**src/rtl/multicycle_controller.sv**
```systemverilog
// Sequencing controller for a multicycle RV32I datapath: a Moore FSM that
// drives every datapath select and write strobe, decodes the ALU operation,
// and resolves branches from the ALU flags in the BRANCH state.
module multicycle_controller (
    input  logic       clk,
    input  logic       reset,
    input  logic [6:0] op,
    input  logic [2:0] funct3,
    input  logic       funct7b5,
    input  logic       Z,
    input  logic       N,
    input  logic       V,
    input  logic       C,
    output logic [2:0] ALUControl,
    output logic [1:0] ALUSrcA,
    output logic [1:0] ALUSrcB,
    output logic [1:0] ResultSrc,
    output logic [1:0] ImmSrc,
    output logic       AdrSrc,
    output logic       IRWrite,
    output logic       PCWrite,
    output logic       RegWrite,
    output logic       MemWrite,
    output logic       illegal,
    output logic [3:0] state
);

    typedef enum logic [3:0] {
        FETCH    = 4'd0,
        DECODE   = 4'd1,
        MEMADR   = 4'd2,
        MEMREAD  = 4'd3,
        MEMWB    = 4'd4,
        MEMWRITE = 4'd5,
        EXECR    = 4'd6,
        EXECI    = 4'd7,
        ALUWB    = 4'd8,
        JAL      = 4'd9,
        BRANCH   = 4'd10
    } state_t;

    localparam logic [6:0] OP_LOAD   = 7'b0000011;
    localparam logic [6:0] OP_STORE  = 7'b0100011;
    localparam logic [6:0] OP_RTYPE  = 7'b0110011;
    localparam logic [6:0] OP_ITYPE  = 7'b0010011;
    localparam logic [6:0] OP_JAL    = 7'b1101111;
    localparam logic [6:0] OP_BRANCH = 7'b1100011;

    state_t state_q;
    state_t state_n;

    // Raw per-state controls before reset gating of the strobes
    logic [1:0] alu_op;
    logic       pc_update;
    logic       branch;
    logic       ir_write;
    logic       reg_write;
    logic       mem_write;
    logic       illegal_op;

    // ALU operation: add for address/PC math, sub for compare, funct3-driven for ALU ops
    function automatic logic [2:0] alu_decode(input logic [1:0] aop,
                                              input logic [2:0] f3,
                                              input logic       op5,
                                              input logic       f7b5);
        logic [2:0] ctl;
        ctl = 3'b000;
        case (aop)
            2'b00: ctl = 3'b000;
            2'b01: ctl = 3'b001;
            2'b10: begin
                case (f3)
                    3'b000:  ctl = (op5 & f7b5) ? 3'b001 : 3'b000;
                    3'b010,
                    3'b011:  ctl = 3'b101;
                    3'b110:  ctl = 3'b011;
                    3'b111:  ctl = 3'b010;
                    default: ctl = 3'b000;
                endcase
            end
            default: ctl = 3'b000;
        endcase
        return ctl;
    endfunction

    // Branch condition from the flags of rs1 - rs2; unsigned compares use carry as not-borrow
    function automatic logic branch_taken(input logic [2:0] f3,
                                          input logic       zf,
                                          input logic       nf,
                                          input logic       vf,
                                          input logic       cf);
        logic t;
        t = 1'b0;
        case (f3)
            3'b000:  t = zf;
            3'b001:  t = ~zf;
            3'b100:  t = nf ^ vf;
            3'b101:  t = ~(nf ^ vf);
            3'b110:  t = ~cf;
            3'b111:  t = cf;
            default: t = 1'b0;
        endcase
        return t;
    endfunction

    // State register; reset returns to FETCH immediately
    always_ff @(posedge clk or posedge reset) begin
        if (reset) begin
            state_q <= FETCH;
        end else begin
            state_q <= state_n;
        end
    end

    // Next-state and Moore decode of selects and raw strobes
    always_comb begin
        state_n    = FETCH;
        alu_op     = 2'b00;
        ALUSrcA    = 2'b00;
        ALUSrcB    = 2'b00;
        ResultSrc  = 2'b00;
        AdrSrc     = 1'b0;
        pc_update  = 1'b0;
        branch     = 1'b0;
        ir_write   = 1'b0;
        reg_write  = 1'b0;
        mem_write  = 1'b0;
        illegal_op = 1'b0;
        case (state_q)
            FETCH: begin
                AdrSrc    = 1'b0;
                ir_write  = 1'b1;
                ALUSrcA   = 2'b00;
                ALUSrcB   = 2'b10;
                ResultSrc = 2'b10;
                pc_update = 1'b1;
                state_n   = DECODE;
            end
            DECODE: begin
                ALUSrcA = 2'b01;
                ALUSrcB = 2'b01;
                case (op)
                    OP_LOAD,
                    OP_STORE:  state_n = MEMADR;
                    OP_RTYPE:  state_n = EXECR;
                    OP_ITYPE:  state_n = EXECI;
                    OP_JAL:    state_n = JAL;
                    OP_BRANCH: state_n = BRANCH;
                    default: begin
                        illegal_op = 1'b1;
                        state_n    = FETCH;
                    end
                endcase
            end
            MEMADR: begin
                ALUSrcA = 2'b10;
                ALUSrcB = 2'b01;
                state_n = op[5] ? MEMWRITE : MEMREAD;
            end
            MEMREAD: begin
                ResultSrc = 2'b00;
                AdrSrc    = 1'b1;
                state_n   = MEMWB;
            end
            MEMWB: begin
                ResultSrc = 2'b01;
                reg_write = 1'b1;
                state_n   = FETCH;
            end
            MEMWRITE: begin
                ResultSrc = 2'b00;
                AdrSrc    = 1'b1;
                mem_write = 1'b1;
                state_n   = FETCH;
            end
            EXECR: begin
                ALUSrcA = 2'b10;
                ALUSrcB = 2'b00;
                alu_op  = 2'b10;
                state_n = ALUWB;
            end
            EXECI: begin
                ALUSrcA = 2'b10;
                ALUSrcB = 2'b01;
                alu_op  = 2'b10;
                state_n = ALUWB;
            end
            ALUWB: begin
                ResultSrc = 2'b00;
                reg_write = 1'b1;
                state_n   = FETCH;
            end
            JAL: begin
                ALUSrcA   = 2'b01;
                ALUSrcB   = 2'b10;
                ResultSrc = 2'b00;
                pc_update = 1'b1;
                state_n   = ALUWB;
            end
            BRANCH: begin
                ALUSrcA   = 2'b10;
                ALUSrcB   = 2'b00;
                alu_op    = 2'b01;
                ResultSrc = 2'b00;
                branch    = 1'b1;
                state_n   = FETCH;
            end
            default: begin
                state_n = FETCH;
            end
        endcase
    end

    // Immediate format depends only on the opcode so it is valid in every state
    always_comb begin
        case (op)
            OP_STORE:  ImmSrc = 2'b01;
            OP_BRANCH: ImmSrc = 2'b10;
            OP_JAL:    ImmSrc = 2'b11;
            default:   ImmSrc = 2'b00;
        endcase
    end

    assign ALUControl = alu_decode(alu_op, funct3, op[5], funct7b5);

    // Strobes are held low for as long as reset is asserted
    assign IRWrite  = ir_write & ~reset;
    assign PCWrite  = (pc_update | (branch & branch_taken(funct3, Z, N, V, C))) & ~reset;
    assign RegWrite = reg_write & ~reset;
    assign MemWrite = mem_write & ~reset;
    assign illegal  = illegal_op & ~reset;
    assign state    = state_q;

endmodule
```
**config.mk**
```make
export PLATFORM = ihp-sg13g2
export DESIGN_NAME = multicycle_controller
export DESIGN_NICKNAME = d
export VERILOG_FILES = /design/src/rtl/multicycle_controller.sv
export SDC_FILE = /design/constraint.sdc
export NUM_CORES = 1
export LEC_CHECK = 0
export CAP_MARGIN = 30
export CORE_AREA = 18 18 81 84
export CTS_CLUSTER_SIZE = 4
export DETAILED_ROUTE_END_ITERATION = 16
export DIE_AREA = 0 0 99 102
export DONT_BUFFER_PORTS = 1
export PLACE_DENSITY = 0.42
export SLEW_MARGIN = 20
export SYNTH_ARGS = -nofsm -noshare
export SYNTH_HDL_FRONTEND = slang
export SYNTH_SLANG_ARGS = --single-unit
```
**constraint.sdc**
```tcl
create_clock -name clk -period 1.4 [get_ports clk]
set_clock_uncertainty 0.2 [all_clocks]
set_input_delay 0.14 -clock clk [delete_from_list [all_inputs] [get_ports clk]]
set_output_delay 0.14 -clock clk [all_outputs]
set_load 0.1 [all_outputs]
```
==> results of run 1 <==
worst max path at each step:
| stage | startpoint | end | slack, ps | cells past startpoint |
|---|---|---|---|---|
| after CTS | state[1]$_DFF_PP0_ | PCWrite | 6 | 5 |
| after detailed placement | state[1]$_DFF_PP0_ | PCWrite | 160 | 5 |
| after global routing | state[1]$_DFF_PP0_ | PCWrite | -10 | 5 |
| after global placement | state[1]$_DFF_PP0_ | PCWrite | 160 | 5 |
| final | state[1]$_DFF_PP0_ | ResultSrc[0] | 60 | 3 |
| after floorplan | state[3]$_DFF_PP0_ | PCWrite | -560 | 5 |
cells by family (layout without fill, tap and decap cells):
| group | Yosys count | after routing |
|---|---|---|
| and+or+nand+nor | 46 | 46 |
| DFF | 4 | 4 |
| buffers and inverters | 10 | 41 |
| AOI/OAI and AO/OA | 14 | 14 |
| xor gates and xnor gates | 8 | 8 |
Yosys cell counts:
| cell | number |
|---|---|
| nor3_1 | 9 |
| nand2_1 | 8 |
| nor2_1 | 7 |
| inv_1 | 5 |
| nand2b_1 | 5 |
| o21ai_1 | 5 |
| a21oi_1 | 4 |
| dfrbpq_1 | 4 |
| nor4_1 | 4 |
| xnor2_1 | 4 |
| xor2_1 | 4 |
| buf_8 | 3 |
| or2_1 | 3 |
| a21o_1 | 2 |
| a221oi_1 | 2 |
| nand3_1 | 2 |
| nand3b_1 | 2 |
| nor2b_1 | 2 |
| or2_2 | 2 |
| a22oi_1 | 1 |
| buf_1 | 1 |
| buf_16 | 1 |
| nand2b_2 | 1 |
| or3_1 | 1 |
power by group:
part | total, uW | switching [uW] | internal, uW
combinational | 780 | 539 | 241
sequential | 213 | 28.3 | 185
clock | 72.0 | 30.1 | 41.8
total | 1070 | 597 | 468
routing by layer:
metal	share of wire [%]	vias up	GRT usage, %
Metal1	-	345	-
Metal2	57	281	10.5
Metal3	42	6	6.09
Metal4	0.64	0	0
Metal5	0	-	0
per-stage QoR:
step | power [uW] | utilization [%] | hold slack (ps) | std cells
floorplan | 811 | - | 49.6 | 82
global route | 1120 | 38.0 | 30.6 | 113
detailed placement | 990 | 35.3 | 63.0 | 103
CTS | 1070 | 36.8 | 10.1 | 108
finish | 1070 | 38.0 | 11.3 | 113
global placement | 990 | 35.3 | 65.3 | 103
area by class of cell:
| cell class | instances | share of cell area (%) |
|---|---|---|
| Clock buffer | 3 | 1.79 |
| Sequential cell | 4 | 13.3 |
| Timing Repair Buffer | 33 | 31.7 |
| Inverter | 5 | 1.79 |
| Multi-Input combinational cell | 68 | 51.4 |
layout by cell type, fill, tap and decap left out, types with 2 or more instances in the layout:
cell type       n
dfrbpq_2        4
nor2_1          4
a21o_1          2
inv_1           5
a21oi_1         3
o21ai_1         5
nor3_2          7
buf_1          11
or2_2           2
nand2b_1        5
nor4_2          3
nand3b_1        2
nor3_1          2
buf_2          10
nor2_2          3
nand3_1         2
or2_1           3
buf_8          13
a221oi_1        2
xnor2_1         4
nand2_1         8
xor2_1          4
dlygate4sd3_1   2
critical path, cell delays in order, from the launching register on:
cell      delay [ps]
dfrbpq_2         220
buf_1            380
nor3_2           130
buf_8            130
repair_timing:
action / 4_1_cts / 5_1_grt
setup endpoints to repair: 0 / 4
hold endpoints to repair: 2 / 0
setup buffers: 0 / 5
hold buffers: 2 / 0
resized for setup: 0 / 3
==> flow_metrics.py, run 1 <==
metrics = {
    "sta": {
        "hold_viol_final": 0,
        "finalSetupViolCount": 0,
        "period_minus_slack_ps": 1340,
        "fin_tns_setup_ps": 0,
        "relSlewSlack_pct": 82.0,
        "fin_crit_sh_pct": 95.6,
        "worstMarginPinSlew_ps": 452,
        "slew_viol_final": 0,
        "drv_fanout": 0,
        "fin_ws_ps": 62.0,
        "max_freq_mhz": 747,
        "rsz0062_at_grt": "yes",
    },
    "synthesis": {
        "syn_area_per_cell_um2": 12.5,
        "synth_comb_area_leader": "simple AND/OR/NAND/NOR gates",
        "netlist_area_um2": 1030,
        "synth_area_leaders": "dfrbpq_1 19%, nor3_1 8.0%, buf_8 6.9%",
        "yosys_warnings": 1,
        "synth-simple-area-share_pct": 40.6,
        "ys_seq_area_share_pct": 19.1,
        "synth-compound-area-share_pct": 14.3,
        "synth.distinct_cells": 24,
        "synth_area_leader_cell": "dfrbpq_1",
        "synth_top_area_share_pct": 19.1,
        "synthMuxAreaShare_pct": 0,
        "synth_cells": 82,
        "synth_seq_cells": 4,
        "synth_nets": 99,
        "synth_xor_area_share_pct": 11.3,
    },
    "hold_path": {
        "timing.hold.worst.class": "primary input to flop",
        "hold_path_depth": 3,
        "holdCritStartpoint": "op[5]",
        "hold_path_end": "state[0]$_DFF_PP0_",
    },
    "placed_design": {
        "placed_area_um2": 1420,
        "post-dp-hpwl_mm": 2.34,
        "place_ws_ps": 163,
        "port_buffers": 0,
        "gp_congestion": 0.521,
    },
    "clock_network": {
        "clock-root-buffer": "buf_2",
        "cts_tree": "done",
        "insertion_delay_ps": 140,
        "path_clk_slew_ps": 30,
        "cts_max_path_buffers": 2,
        "cts_max_level": 1,
        "cts_sinks": 4,
        "cts_buffers": 3,
    },
    "grt": {
        "antenna_found_initial": 0,
        "grt_pass1_wl_mm": 4.45,
        "grt_pass1_vias": 664,
        "grt_max_degree": 9,
        "grt_overflow": 0,
        "grt_usage_pct": 4.04,
    },
    "setup_path": {
        "end_kind": "output pin",
        "critPathKind": "flop to output pin",
        "r2r_end": "state[1]$_DFF_PP0_",
        "required_ps": 1060,
        "cp_max_fo": 6,
        "timing.rr.start": "state[0]$_DFF_PP0_",
        "r2r_cells": 4,
        "critPathArrivalTime_ps": 1000,
        "r2r_setup_slack_ps": 360,
        "critPathLaunchType": "flop",
    },
    "route": {
        "route.detailed.drc": 0,
        "drt-wirelength-per-cell_um": 24.8,
        "vias": 632,
        "drt_iter0_markers": 29,
        "metal3_length_mm": 1.19,
        "wl_metal4_um": 18,
        "wl_metal2_mm": 1.59,
        "first_pass_iters": 4,
        "antenna_left": 0,
        "vias_per_cell": 5.59,
        "drt-total-wl_mm": 2.80,
    },
    "power_and_ir_drop": {
        "p_leak_uw": 0.167,
        "power_density_nw_per_um2": 699,
        "peakVddDrop_mv": 4.35,
    },
    "die": {
        "num_rows": 17,
        "start_util_pct": 25.6,
        "pin_count": 38,
        "taps": 0,
        "dieHeight_um": 102,
        "core_area_um2": 4010,
        "die_area_um2": 10100,
        "dieWidth_um": 99,
    },
    "run_status": {
        "outcome": "finished clean",
    },
    "cells_and_area": {
        "drive_gt1_share_pct": 39.8,
        "register_area_um2": 203,
        "multiInputGateArea_um2": 784,
        "nets": 132,
        "area_growth_pct": 48.4,
        "design_area_um2": 1520,
        "largest_register_ffs": 4,
        "n_fill_cell": 269,
        "num_antenna_cells": 0,
    },
    "job": {
        "drv_cap": 0,
    },
}
(Power assumes the default switching activity.)
==> inputs of run 2 (changes only) <==
clock period = 1.45 ns   (was 1.4 ns; I/O delays follow)
==> run 2 against run 1 <==
Effect of this change:
- first-iteration DRC count grew to 2.6 times the previous value
- combinational power decreased by 3%
- register-to-register slack worse by 70 ps
- wire length fell by 3.0%
- critical path depth up 1
- global-route usage is 0.063 points higher
- largest power group unchanged
- count of clock-buffer cells in the layout did not move
- sequential power down 5%
- core utilization fell by 0.41 points
- via count down 4.0%
- setup slack improved by 32 ps
- largest cell class unchanged
==> flow_metrics.py, run 2 (same netlist as run 1, synthesis figures left out) <==
metrics = {
    "run_status": {
        "outcome": "finished clean",
    },
    "cells_and_area": {
        "utilization_pct": 37.6,
        "drive_gt1_share_pct": 40.0,
        "design_area_um2": 1510,
        "nets": 129,
        "layout_commonest_cell": "buf_8",
        "largest_register_ffs": 4,
        "num_antenna_cells": 0,
        "mostFrequentLayoutCells": "13 x buf_8, 9 x buf_1, 8 x nand2_1, 8 x buf_2, 7 x nor3_2",
        "area_growth_pct": 46.8,
    },
    "die": {
        "pin_count": 38,
        "num_rows": 17,
        "taps": 0,
        "dieWidth_um": 99,
        "die_area_um2": 10100,
        "core_area_um2": 4010,
        "start_util_pct": 25.6,
        "dieHeight_um": 102,
    },
    "setup_path": {
        "critPathLaunchType": "flop",
        "cp_max_fo": 7,
        "r2r_setup_slack_ps": 290,
        "crit_buf_inv": 2,
        "r2r_end": "state[1]$_DFF_PP0_",
        "r2r_cells": 5,
        "critPathArrivalTime_ps": 1010,
        "startpoint": "state[0]$_DFF_PP0_",
        "timing.rr.start": "state[0]$_DFF_PP0_",
        "setup.worst_path.end": "illegal",
        "end_kind": "output pin",
        "critPathKind": "flop to output pin",
        "cp_slowest_cell": "dfrbpq_2",
        "required_ps": 1110,
        "max_stage_delay_ps": 230,
        "cp.depth": 4,
        "critical_path.cell_chain": "buf_1 > nand2b_2 > nor4_2 > buf_8",
        "path_delay_family": "buffers and inverters",
    },
    "route": {
        "drt-wirelength-per-cell_um": 24.7,
        "vias_per_cell": 5.52,
        "wl_metal4_um": 36,
        "routed.top_layer": "Metal4",
        "vias": 607,
        "metal3_length_mm": 1.11,
        "antenna_left": 0,
        "first_pass_iters": 4,
        "wl_metal2_mm": 1.57,
        "route.detailed.drc": 0,
        "drt-total-wl_mm": 2.72,
        "drt_iter0_markers": 75,
    },
    "sta": {
        "finalSetupViolCount": 0,
        "fin_crit_sh_pct": 93.5,
        "drv_fanout": 0,
        "worstMarginPinSlew_ps": 452,
        "rsz0062_at_grt": "no",
        "period_minus_slack_ps": 1360,
        "relSlewSlack_pct": 82.0,
        "slew_viol_final": 0,
        "max_freq_mhz": 738,
        "hold_viol_final": 0,
    },
    "clock_network": {
        "clock-root-buffer": "buf_2",
        "cts_sinks": 4,
        "insertion_delay_ps": 140,
        "cts_max_level": 1,
        "cts_buffers": 3,
        "path_clk_slew_ps": 30,
        "cts_tree": "done",
        "cts_max_path_buffers": 2,
    },
    "power_and_ir_drop": {
        "peakVddDrop_mv": 6.28,
        "p_leak_uw": 0.164,
        "power_density_nw_per_um2": 683,
        "total_power_uw": 1030,
    },
    "grt": {
        "grt_usage_pct": 4.10,
        "grt_max_degree": 9,
        "grt_pass1_vias": 679,
        "grt_pass1_wl_mm": 4.47,
        "grt_overflow": 0,
        "antenna_found_initial": 0,
    },
    "placed_design": {
        "gp_congestion": 0.520,
        "placed_area_um2": 1410,
        "post-dp-hpwl_mm": 2.37,
        "port_buffers": 0,
    },
    "job": {
        "drv_cap": 0,
    },
    "hold_path": {
        "timing.hold.worst.class": "primary input to flop",
    },
}
run 2: changes by cell type in the layout (fill, tap and decap cells not counted), sizes merged:
| cell | change |
|---|---|
| buf | -3 |
run 2: cell type report:
| type | instances | area (um^2) |
|---|---|---|
| fillers | 284 | 2500 |
| flip-flops and latches | 4 | 203 |
| clock buffers | 3 | 27.2 |
| inverters | 5 | 27.2 |
| repair buffers | 30 | 464 |
| multi-input cells | 68 | 786 |
run 2: how the worst min path moves through the flow:
stage / start / to / slack [ps] / cells after the start
finish: op[5] / state[0]$_DFF_PP0_ / 10 / 3
CTS: op[5] / state[0]$_DFF_PP0_ / 10 / 3
detailed placement: op[5] / state[2]$_DFF_PP0_ / 80 / 2
global route: op[5] / state[0]$_DFF_PP0_ / 9 / 3
global placement: op[5] / state[2]$_DFF_PP0_ / 80 / 2
floorplan: op[5] / state[2]$_DFF_PP0_ / 50 / 2
run 2: routing by layer:
metal	vias up	global-route usage, %
Metal2	255	11.2
Metal4	0	0
Metal3	12	5.72
Metal1	340	-
Metal5	-	0
run 2: where the power goes:
part	total, uW	internal [uW]	switching, uW
Sequential	203	179	24.4
Combinational	760	235	524
Clock	66.4	40.3	26.0
Total	1030	454	575
run 2: worst register-to-register path, stage delays in order, from the launching register on:
cell	delay [ps]
dfrbpq_2	230
buf_1	190
nand2b_2	120
nor2_2	110
nand3_1	100
a21oi_1	70
run 2: repair_timing:
item,in CTS,in global routing
gates resized for setup,0,3
endpoints found under the hold margin,2,0
setup buffers,0,3
hold buffers,2,0
setup endpoints to repair,0,5
run 2: through the flow:
| stage | cells | worst slack, ps | hold WS [ps] | setup TNS [ps] |
|---|---|---|---|---|
| floorplan | 82 | -517 | 54.6 | -1540 |
| global placement | 102 | 165 | 79.2 | 0 |
| detailed placement | 102 | 175 | 79.3 | 0 |
| CTS | 107 | 21.2 | 14.8 | 0 |
| global route | 110 | 2.39 | 8.93 | 0 |
| finish | 110 | 94.5 | 12.6 | 0 |
==> inputs of run 3 (changes only) <==
--- a/config.mk
+++ b/config.mk
@@ -7,9 +7,10 @@
 export LEC_CHECK = 0
 export CAP_MARGIN = 30
-export CORE_AREA = 18 18 81 84
+export CORE_AREA = 20 20 83 86
 export CTS_CLUSTER_SIZE = 4
 export DETAILED_ROUTE_END_ITERATION = 16
-export DIE_AREA = 0 0 99 102
+export DIE_AREA = 0 0 103 106
 export DONT_BUFFER_PORTS = 1
+export GPL_ROUTABILITY_DRIVEN = 0
 export PLACE_DENSITY = 0.42
 export SLEW_MARGIN = 20
==> constraint.sdc (replaced) <==
create_clock -name clk -period 1.45 [get_ports clk]
set_clock_uncertainty 0.2 [all_clocks]
set_input_delay 0.0725 -clock clk [delete_from_list [all_inputs] [get_ports clk]]
set_output_delay 0.0725 -clock clk [all_outputs]
set_load 0.1 [all_outputs]
==> run 3 against run 2 <==
Effect of this change:
- sequential cell count did not move
- count of clock-buffer cells in the layout did not move
- largest cell class unchanged
- critical endpoint is now state[0]$_DFF_PP0_
- setup slack worse by 44 ps
- critical path depth grew 1
- wire length increased by 5.9%
- register-to-register slack lost 240 ps
- fmax is 3.2% lower
- die area is 8.1% higher
- hold slack gained 2.0 ps
- critical path type is now flop to flop
==> flow_metrics.py, run 3 (same netlist as run 1, synthesis figures left out) <==
metrics = {
    "setup_path": {
        "startpoint": "state[1]$_DFF_PP0_",
        "r2r_cells": 5,
        "critical_path.cell_chain": "buf_2 > nor2_1 > o21ai_1 > o21ai_1 > dlygate4sd3_1",
        "cp_slowest_cell": "dlygate4sd3_1",
        "r2r_setup_slack_ps": 50,
        "path_delay_family": "buffers and inverters",
        "critPathLaunchType": "flop",
        "crit_buf_inv": 2,
        "cp_max_fo": 8,
        "max_stage_delay_ps": 380,
        "timing.rr.start": "state[1]$_DFF_PP0_",
        "crit_path_frequent_cell": "o21ai_1",
        "end_kind": "flop",
        "required_ps": 1270,
        "r2r_end": "state[0]$_DFF_PP0_",
        "critPathKind": "flop to flop",
        "critPathArrivalTime_ps": 1220,
    },
    "sta": {
        "relSlewSlack_pct": 83.2,
        "fin_crit_sh_pct": 96.5,
        "worstMarginPinSlew_ps": 420,
        "slew_viol_final": 0,
        "max_freq_mhz": 714,
        "rsz0062_at_grt": "yes",
        "finalSetupViolCount": 0,
        "period_minus_slack_ps": 1400,
        "hold_viol_final": 0,
        "drv_fanout": 0,
        "fin_tns_setup_ps": 0,
        "fin_ws_ps": 50.2,
    },
    "grt": {
        "grt_overflow": 0,
        "grt_pass1_vias": 642,
        "grt_usage_pct": 3.71,
        "antenna_found_initial": 0,
        "grt_max_degree": 9,
        "grt_pass1_wl_mm": 4.31,
    },
    "die": {
        "dieHeight_um": 106,
        "taps": 0,
        "num_rows": 16,
        "die_area_um2": 10900,
        "core_area_um2": 3770,
        "start_util_pct": 27.2,
        "pin_count": 38,
        "dieWidth_um": 103,
    },
    "power_and_ir_drop": {
        "power_density_nw_per_um2": 681,
        "peakVddDrop_mv": 4.55,
        "total_power_uw": 1050,
        "p_leak_uw": 0.153,
    },
    "route": {
        "vias_per_cell": 5.51,
        "drt-wirelength-per-cell_um": 26.1,
        "drt_iter0_markers": 16,
        "antenna_left": 0,
        "first_pass_iters": 4,
        "vias": 606,
        "route.detailed.drc": 0,
        "drt-total-wl_mm": 2.88,
    },
    "placed_design": {
        "port_buffers": 0,
        "place_ws_ps": 208,
        "post-dp-hpwl_mm": 2.42,
    },
    "cells_and_area": {
        "multiInputGateArea_um2": 780,
        "mostFrequentLayoutCells": "13 x buf_8, 8 x nand2_1, 7 x nor3_2, 7 x buf_2",
        "area_growth_pct": 49.6,
        "nets": 129,
        "n_fill_cell": 240,
        "register_area_um2": 203,
        "num_antenna_cells": 0,
        "largest_register_ffs": 4,
        "layout_commonest_cell": "buf_8",
        "drive_gt1_share_pct": 38.2,
    },
    "clock_network": {
        "postCtsSetupRepairBufs": 0,
        "insertion_delay_ps": 140,
        "cts_max_path_buffers": 2,
        "cts_sinks": 4,
        "clock-root-buffer": "buf_2",
        "cts_buffers": 3,
        "cts_tree": "done",
        "path_clk_slew_ps": 30,
        "cts_max_level": 1,
    },
    "hold_path": {
        "timing.hold.worst.class": "primary input to flop",
        "hold_path_end": "state[1]$_DFF_PP0_",
        "hold_path_depth": 4,
        "holdCritStartpoint": "op[2]",
    },
    "job": {
        "drv_cap": 0,
    },
    "run_status": {
        "outcome": "finished clean",
    },
}
==> run 3: layout make-up <==
class	instances	area share, %
Clock buffer	3	1.77
Inverter	5	1.77
Multi-Input combinational cell	68	50.8
Sequential cell	4	13.2
Timing Repair Buffer	30	32.5
==> run 3: how the worst max path moves through the flow <==
stage	end	slack, ps	depth (start not counted)
after floorplan	PCWrite	-440	5
after global placement	ALUSrcA[0]	210	4
after detailed placement	ALUSrcA[0]	210	4
after CTS	state[0]$_DFF_PP0_	30	6
after global routing	state[0]$_DFF_PP0_	-20	6
final	state[0]$_DFF_PP0_	50	5
==> run 3: stage by stage <==
step	cell area, um^2	instances	hold WS (ps)	util (%)
floorplan	1140	82	-17.9	-
global placement	1400	101	19.0	37.0
detailed placement	1400	101	19.1	37.0
CTS	1520	110	7.07	40.3
global route	1540	110	39.1	40.7
finish	1540	110	14.6	40.7
==> run 3: layer usage <==
metal,track usage (%),routed length (um),vias to the layer above
Metal1,-,-,337
Metal2,9.93,1690,263
Metal3,5.56,1170,6
Metal4,0,15,0
Metal5,0,0,-
==> run 3: power by group <==
group / total [uW] / switching (uW) / internal, uW
combinational: 778 / 529 / 249
clock: 69.0 / 28.6 / 40.3
sequential: 199 / 20.5 / 179
total: 1050 / 578 / 468
==> run 3: worst reg2reg max path: cells and delay by family, from the launching register on <==
kind / cells / stage delay, ps
buf+inv: 2 / 660
simple gates: 1 / 100
flops: 1 / 210
compound gates: 2 / 110
==> run 3: repair_timing <==
item	in CTS	in global routing
hold buffers	6	0
gates resized for setup	0	3
endpoints found under the setup margin	0	4
endpoints found under the hold margin	7	0
